$ cat src/rtl/sixbitdiv.sv
// sixbitdiv: sequential restoring divider that retires one quotient bit per clock.
// Define SIXBITDIV_SIGNED_EN for two's-complement (truncating) division; the default build is unsigned.
module sixbitdiv #(
    parameter int WIDTH = 6
) (
    input  logic             clk_i,
    input  logic             rst_ni,
    input  logic             start_i,
    input  logic [WIDTH-1:0] a_i,
    input  logic [WIDTH-1:0] b_i,
    output logic [WIDTH-1:0] quotient_o,
    output logic [WIDTH-1:0] remainder_o,
    output logic             busy_o,
    output logic             done_o,
    output logic             dbz_o,
    output logic             overflow_o
);

    localparam int CW = (WIDTH > 1) ? $clog2(WIDTH) : 1;
    localparam logic [CW-1:0] LAST = CW'(WIDTH - 1);

    typedef enum logic {
        IDLE,
        RUN
    } state_t;

    state_t           state_q;
    logic [CW-1:0]    cnt_q;
    logic [WIDTH-1:0] rem_q;
    logic [WIDTH-1:0] q_q;
    logic [WIDTH-1:0] divisor_q;
    logic             negQuot_q;
    logic             negRem_q;
    logic             ovf_q;

    logic [WIDTH:0]   remShift;
    logic [WIDTH+1:0] trial;
    logic [WIDTH-1:0] rem_d;
    logic [WIDTH-1:0] q_d;
    logic [WIDTH-1:0] quotFinal;
    logic [WIDTH-1:0] remFinal;
    logic [WIDTH-1:0] aMag;
    logic [WIDTH-1:0] bMag;
    logic             negQuot_d;
    logic             negRem_d;
    logic             ovf_d;

    // Shifted partial remainder can reach 2*b, so it is carried one bit wider than the operands.
    always_comb begin
        remShift = {rem_q, q_q[WIDTH-1]};
        trial    = {1'b0, remShift} + {2'b11, ~divisor_q} + (WIDTH+2)'(1);
        rem_d    = remShift[WIDTH-1:0];
        q_d      = {q_q[WIDTH-2:0], 1'b0};
        if (!trial[WIDTH+1]) begin
            rem_d = trial[WIDTH-1:0];
            q_d   = {q_q[WIDTH-2:0], 1'b1};
        end

`ifdef SIXBITDIV_SIGNED_EN
        aMag      = a_i[WIDTH-1] ? -a_i : a_i;
        bMag      = b_i[WIDTH-1] ? -b_i : b_i;
        negQuot_d = a_i[WIDTH-1] ^ b_i[WIDTH-1];
        negRem_d  = a_i[WIDTH-1];
        ovf_d     = (a_i == {1'b1, {(WIDTH-1){1'b0}}}) && (&b_i);
`else
        aMag      = a_i;
        bMag      = b_i;
        negQuot_d = 1'b0;
        negRem_d  = 1'b0;
        ovf_d     = 1'b0;
`endif

        quotFinal = negQuot_q ? -q_d : q_d;
        remFinal  = negRem_q ? -rem_d : rem_d;
    end

    always_ff @(posedge clk_i or negedge rst_ni) begin
        if (!rst_ni) begin
            state_q     <= IDLE;
            cnt_q       <= '0;
            rem_q       <= '0;
            q_q         <= '0;
            divisor_q   <= '0;
            negQuot_q   <= 1'b0;
            negRem_q    <= 1'b0;
            ovf_q       <= 1'b0;
            quotient_o  <= '0;
            remainder_o <= '0;
            busy_o      <= 1'b0;
            done_o      <= 1'b0;
            dbz_o       <= 1'b0;
            overflow_o  <= 1'b0;
        end else begin
            done_o <= 1'b0;
            case (state_q)
                IDLE: begin
                    if (start_i) begin
                        dbz_o      <= 1'b0;
                        overflow_o <= 1'b0;
                        if (b_i == '0) begin
                            done_o      <= 1'b1;
                            dbz_o       <= 1'b1;
                            quotient_o  <= '1;
                            remainder_o <= a_i;
                        end else begin
                            rem_q     <= '0;
                            q_q       <= aMag;
                            divisor_q <= bMag;
                            negQuot_q <= negQuot_d;
                            negRem_q  <= negRem_d;
                            ovf_q     <= ovf_d;
                            cnt_q     <= '0;
                            busy_o    <= 1'b1;
                            state_q   <= RUN;
                        end
                    end
                end
                RUN: begin
                    rem_q <= rem_d;
                    q_q   <= q_d;
                    // The last iteration writes the sign-fixed result straight to the outputs.
                    if (cnt_q == LAST) begin
                        quotient_o  <= quotFinal;
                        remainder_o <= remFinal;
                        overflow_o  <= ovf_q;
                        done_o      <= 1'b1;
                        busy_o      <= 1'b0;
                        cnt_q       <= '0;
                        state_q     <= IDLE;
                    end else begin
                        cnt_q <= cnt_q + CW'(1);
                    end
                end
                default: state_q <= IDLE;
            endcase
        end
    end

endmodule

$ cat config.mk
export PLATFORM = asap7
export DESIGN_NAME = sixbitdiv
export DESIGN_NICKNAME = d
export VERILOG_FILES = /design/src/rtl/sixbitdiv.sv
export SDC_FILE = /design/constraint.sdc
export NUM_CORES = 1
export LEC_CHECK = 0
export ABC_AREA = 1
export BUFFER_PORTS_ARGS = -buffer_cell BUFx2_ASAP7_75t_R
export CAP_MARGIN = 40
export CORE_UTILIZATION = 55
export CORNER = TC
export DETAILED_ROUTE_END_ITERATION = 10
export PLACE_DENSITY_LB_ADDON = 0.1
export SLEW_MARGIN = 20
export SYNTH_ARGS = -nofsm -noshare
export SYNTH_HDL_FRONTEND = slang
export SYNTH_SLANG_ARGS = --single-unit
$ cat constraint.sdc
# times in ps, capacitances in fF
create_clock -name clk_i -period 840 [get_ports clk_i]
set_input_delay 42 -clock clk_i [delete_from_list [all_inputs] [get_ports clk_i]]
set_output_delay 42 -clock clk_i [all_outputs]
set_load 3 [all_outputs]
==> results of run 1 <==
## critical path, cell delays in order (launching register included)
cell and delay, ps:
DFFASRHQNx1 128, INVx1 112, NOR2x1 90, INVx1 40, OA21x2 29
## cells in the mapped netlist (2+ instances only)
library cell,instances,share of area
INVx2,3,0.0055
AOI22x1,2,0.0091
DFFASRHQNx1,37,0.44
NAND2x1,15,0.041
OR3x1,4,0.011
OAI21x1,15,0.055
AOI21x1,17,0.062
NOR2x1,29,0.079
AND2x4,3,0.014
AND3x1,6,0.016
INVx1,32,0.044
NAND2x2,2,0.0091
BUFx3,3,0.0082
XOR2x1,2,0.011
NOR2x2,2,0.0091
XOR2x2,5,0.025
BUFx2,5,0.011
NOR3x1,3,0.015
AO21x1,15,0.041
XNOR2x2,2,0.010
BUFx6f,3,0.014
AND2x2,6,0.016
OAI22x1,3,0.014
OA21x2,5,0.016
## through the flow
step                area, um2  utilization  power [uW]  hold WS [ps]
global placement         36.3        0.658         351          58.9
global route             37.2        0.674         399         0.359
finish                   37.2        0.674         383          3.99
CTS                      37.1        0.673         385          2.11
detailed placement       36.3        0.658         353          60.3
floorplan                33.6            -         330          20.8
## kinds of logic (layout without fill, tap and decap cells)
group / count (synthesis) / count (layout) / share of synthesized area
compound gates: 59 / 59 / 0.206
xor+xnor: 9 / 9 / 0.0459
fa+ha+maj: 1 / 1 / 0.00637
buf+inv: 46 / 73 / 0.0823
flops: 37 / 37 / 0.437
other cells: 2 / 38 / 0.00273
simple gates: 72 / 72 / 0.219
## sequential cells by signal (all words and copies together), names as in the netlist
register	flops
remainder_o	6
state_q	1
busy_o	1
dbz_o	1
rem_q	6
quotient_o	6
done_o	1
q_q	6
cnt_q	3
divisor_q	6
## cell type report
| cell class | instances | area [um2] |
|---|---|---|
| tie | 38 | 1.66 |
| timing repair buffer | 30 | 2.19 |
| clock buffer | 7 | 0.714 |
| fill | 321 | 17.9 |
| inverter | 35 | 1.57 |
| multi-input combinational | 141 | 15.3 |
| clock inverter | 1 | 0.117 |
| sequential | 37 | 14.0 |
| tap | 54 | 1.57 |
## metal layers
metal | track usage | share of wire | wire (um) | vias to the layer above
M1 | - | - | - | 791
M2 | 0.171 | 0.38 | 195 | 1127
M3 | 0.144 | 0.49 | 249 | 93
M4 | 0.0290 | 0.096 | 49 | 19
M5 | 0.0255 | 0.033 | 17 | 0
M6 | 0 | 0 | 0 | 0
M7 | 0 | 0 | 0 | -
## worst min path at each step
stage	start	end	depth (start not counted)
global route	b_i[1]	divisor_q[1]	2
global placement	q_q[0]	q_q[0]	1
floorplan	rst_ni	busy_o	0
detailed placement	q_q[0]	q_q[0]	1
finish	b_i[1]	divisor_q[1]	2
CTS	b_i[0]	divisor_q[0]	2
## where the power goes
part,switching [uW],total (uW),internal [uW],leakage (uW)
Sequential,32.3,124,92.1,0.00657
Combinational,123,225,102,0.0147
Clock,18.3,33.2,14.9,0.000972
Total,174,383,209,0.0222
==> impl_metrics.py, run 1 <==
metrics = {
    "cts": {
        "htree_levels": 2,
        "clk_pin_slew_worst_paths_ps": 37,
        "numCtsBuffers": 5,
        "cts_root_buf": "BUFx2",
        "postCtsSetupRepairBufs": 0,
        "cts_resized": 0,
        "worstSkewPairLatency_ps": 54,
        "cts_hold_buf": 0,
        "cts_buffer_depth": 2,
        "cts.sinks": 37,
        "cts_tree": "built",
    },
    "sta": {
        "hold_viol": 0,
        "setup_tns_ps": 0,
        "slew_headroom": 0.492,
        "fin_crit_sh": 0.496,
        "slew_viol_final": 0,
        "rsz0062_at_grt": "no",
        "max_freq_mhz": 2400,
        "setup_viol": 0,
        "tightest_slew_ps": 163,
        "fin_crit_ps": 417,
        "skew_ps": 5.55,
        "layout_setup_ws_ps": 423,
    },
    "worst_setup_path": {
        "endpoint": "dbz_o",
        "startpoint_type": "register",
        "worstSetupEndpointType": "register",
        "critical_path_required_ps": 878,
        "setup.worst_path.start": "state_q",
        "cp_max_fo": 17,
        "rrSetupSlack_ps": 423,
        "r2r_start": "state_q",
        "critPathKind": "register to register",
        "worst-r2r-cell-count": 4,
        "r2r_end": "dbz_o",
        "worstPathArrival_ps": 455,
    },
    "floorplanning": {
        "core_region_area_um2": 55.1,
        "die_h_um": 9.64,
        "num_rows": 27,
        "die_area_um2": 92.8,
        "io_pins": 31,
        "start_util": 0.582,
        "die_x_um": 9.64,
    },
    "synthesis": {
        "netlist_area_um2": 32.1,
        "avgSynthCellArea_um2": 0.142,
        "async_reset_ff_frac": 1.00,
        "yosysSeqAreaShare": 0.437,
        "syn-instance-count": 226,
        "ys_warn_count": 1,
        "yosysUniqueCellTypes": 31,
        "synth_seq_cells": 37,
        "synth-main-ff-cell": "DFFASRHQNx1",
    },
    "power": {
        "leakage_uw": 0.0222,
        "powerDensity_nw_per_um2": 10300,
        "ir_drop_uv": 1990,
    },
    "global_routing": {
        "gr-total-overflow": 0,
        "grt_pass1_wl_um": 871,
        "grt_max_degree": 38,
        "grt_pass1_vias": 1978,
        "gr-usage-all-layers": 0.0751,
    },
    "placement": {
        "portBuffers": 29,
        "hpwlAfterDp_um": 403,
        "post-place-ws_ps": 433,
        "place_inst": 334,
        "place_congestion": 0.562,
    },
    "route": {
        "ant_nets": 0,
        "drt_wl_total_um": 512,
        "drt_iter0_markers": 32,
        "dr_total_vias": 2030,
        "firstDrtPassIters": 3,
        "routedWlPerCell_um": 1.49,
        "route.detailed.drc": 0,
        "avgViaCountPerCell": 5.92,
    },
    "cells_and_area": {
        "finalNonFillerCells": 343,
        "diodes": 0,
        "final_nets": 304,
        "syn2layout_area_growth_pct": 15.9,
        "drive_above_1_share": 0.235,
        "final_cell_mix": "DFFASRHQNx1, TIEHIx1, BUFx2, INVx1, NOR2x1",
    },
    "hold_path": {
        "hold_class": "primary input to register",
    },
    "run_status": {
        "outcome": "finished, final reports clean",
    },
    "job": {
        "maxCapViolCount": 0,
    },
}
(Power assumes the default switching activity.)
==> run 2: changes to the inputs <==
==> constraint.sdc (replaced) <==
# times in ps, capacitances in fF
create_clock -name clk_i -period 420 [get_ports clk_i]
set_input_delay 21 -clock clk_i [delete_from_list [all_inputs] [get_ports clk_i]]
set_output_delay 21 -clock clk_i [all_outputs]
set_load 3 [all_outputs]
==> run 2 against run 1 <==
Against the previous run: power increased by 100%; combinational power grew 100%; maximum frequency increased by 22%; critical path depth increased by 4; flip-flop and latch count unchanged; via count is 3.5% higher; hold slack got worse by 1.9 ps; critical path type unchanged; largest power group unchanged.
==> impl_metrics.py, run 2 (synthesized netlist as in run 1, its figures left out) <==
metrics = {
    "sta": {
        "tightest_slew_ps": 159,
        "fin_crit_ps": 341,
        "slew_headroom": 0.504,
        "max_freq_mhz": 2940,
        "skew_ps": 6.48,
        "setup_viol": 0,
        "slew_viol_final": 0,
        "hold_viol": 0,
        "setup_tns_ps": 0,
        "rsz0062_at_grt": "no",
        "fin_crit_sh": 0.811,
    },
    "cts": {
        "cts_resized": 0,
        "worstSkewPairLatency_ps": 54,
        "postCtsSetupRepairBufs": 0,
        "cts_buffer_depth": 2,
        "cts_tree": "built",
        "clk_pin_slew_worst_paths_ps": 39,
        "cts_hold_buf": 15,
        "cts_root_buf": "BUFx2",
        "cts.sinks": 37,
        "htree_levels": 2,
        "numCtsBuffers": 5,
    },
    "cells_and_area": {
        "multi_input_area_um2": 15.3,
        "n_fill_cell": 309,
        "fin_util": 0.699,
        "final_cell_mix": "BUFx2, DFFASRHQNx1, TIEHIx1, INVx1, NOR2x1",
        "final_nets": 322,
        "layout_commonest_cell": "BUFx2",
        "diodes": 0,
        "drive_above_1_share": 0.280,
        "seqCellArea_um2": 14.0,
        "syn2layout_area_growth_pct": 20.1,
    },
    "route": {
        "wl_m4_um": 44,
        "drt_iter0_markers": 27,
        "avgViaCountPerCell": 5.82,
        "routedWlPerCell_um": 1.46,
        "dr_total_vias": 2101,
        "route.detailed.drc": 0,
        "wl_m2_um": 203,
        "wl_m3_um": 260,
        "ant_nets": 0,
        "firstDrtPassIters": 3,
        "drt_wl_total_um": 528,
    },
    "worst_setup_path": {
        "startpoint_type": "register",
        "critPathKind": "register to register",
        "critPathMaxStageDelay_ps": 92,
        "critPathTopFamily": "compound AO/OA/AOI/OAI gates",
        "rrSetupSlack_ps": 79,
        "r2r_start": "rem_q[0]",
        "worstPathArrival_ps": 374,
        "worst-r2r-cell-count": 8,
        "cp_max_fo": 11,
        "worstPathCellList": "INVx1, NOR2x1, NOR2x1, OAI21x1, OAI21x1, AND2x2, AOI21x1, AOI21x1",
        "path_buf_inv": 1,
        "worstSetupEndpointType": "register",
        "critical_path_required_ps": 453,
        "slowest_stage": "DFFASRHQNx1",
        "r2r_end": "remainder_o[3]",
    },
    "power": {
        "ir_drop_uv": 5030,
        "total_power_uw": 769,
        "leakage_uw": 0.0237,
        "powerDensity_nw_per_um2": 20000,
    },
    "floorplanning": {
        "start_util": 0.582,
        "io_pins": 31,
        "die_h_um": 9.64,
        "die_area_um2": 92.8,
        "die_x_um": 9.64,
        "core_region_area_um2": 55.1,
        "num_rows": 27,
    },
    "global_routing": {
        "gr-total-overflow": 0,
        "grt_pass1_vias": 1972,
        "gr-usage-all-layers": 0.0757,
        "grt_max_degree": 38,
        "grt_pass1_wl_um": 873,
    },
    "placement": {
        "portBuffers": 29,
        "place_congestion": 0.549,
        "hpwlAfterDp_um": 402,
    },
    "job": {
        "maxCapViolCount": 0,
    },
    "hold_path": {
        "hold_class": "primary input to asynchronous set/reset pin",
    },
    "run_status": {
        "outcome": "finished, final reports clean",
    },
}
-- run 2: metrics by stage --
stage,worst slack [ps],std cells,area (um2),hold slack (ps)
2_1_floorplan,142,262,33.6,-0.163
3_3_place_gp,89.3,336,36.4,47.1
3_5_place_dp,80.7,336,36.4,47.4
4_1_cts,78.5,359,38.4,0.352
5_1_grt,64.1,361,38.5,0.983
6_report,79.5,361,38.5,2.09
-- run 2: how the worst max path moves through the flow --
stage / from / to / cells past startpoint
final: rem_q[0] / remainder_o[3] / 8
after global placement: rem_q[0] / remainder_o[5] / 8
after global routing: rem_q[0] / remainder_o[3] / 8
after detailed placement: rem_q[0] / remainder_o[3] / 8
after floorplan: rem_q[0] / remainder_o[1] / 9
after CTS: rem_q[0] / remainder_o[3] / 8
-- run 2: layout make-up --
cell class / instances / share of cell area
sequential: 37 / 0.364
tie: 38 / 0.0432
inverter: 35 / 0.0409
timing repair buffer: 48 / 0.0916
multi-input combinational: 141 / 0.398
tap: 54 / 0.0409
clock inverter: 1 / 0.00303
clock buffer: 7 / 0.0186
-- run 2: power by group --
group | leakage [uW] | switching, uW | internal, uW
sequential | 0.00657 | 59.6 | 184
combinational | 0.0161 | 251 | 208
clock | 0.000972 | 36.3 | 29.7
-- run 2: routing by layer --
metal	up-vias	track usage	part of all wire
M7	-	0	0
M6	0	0	0
M5	0	0.0260	0.036
M4	19	0.0281	0.083
M3	118	0.149	0.49
M2	1136	0.167	0.38
M1	828	-	-
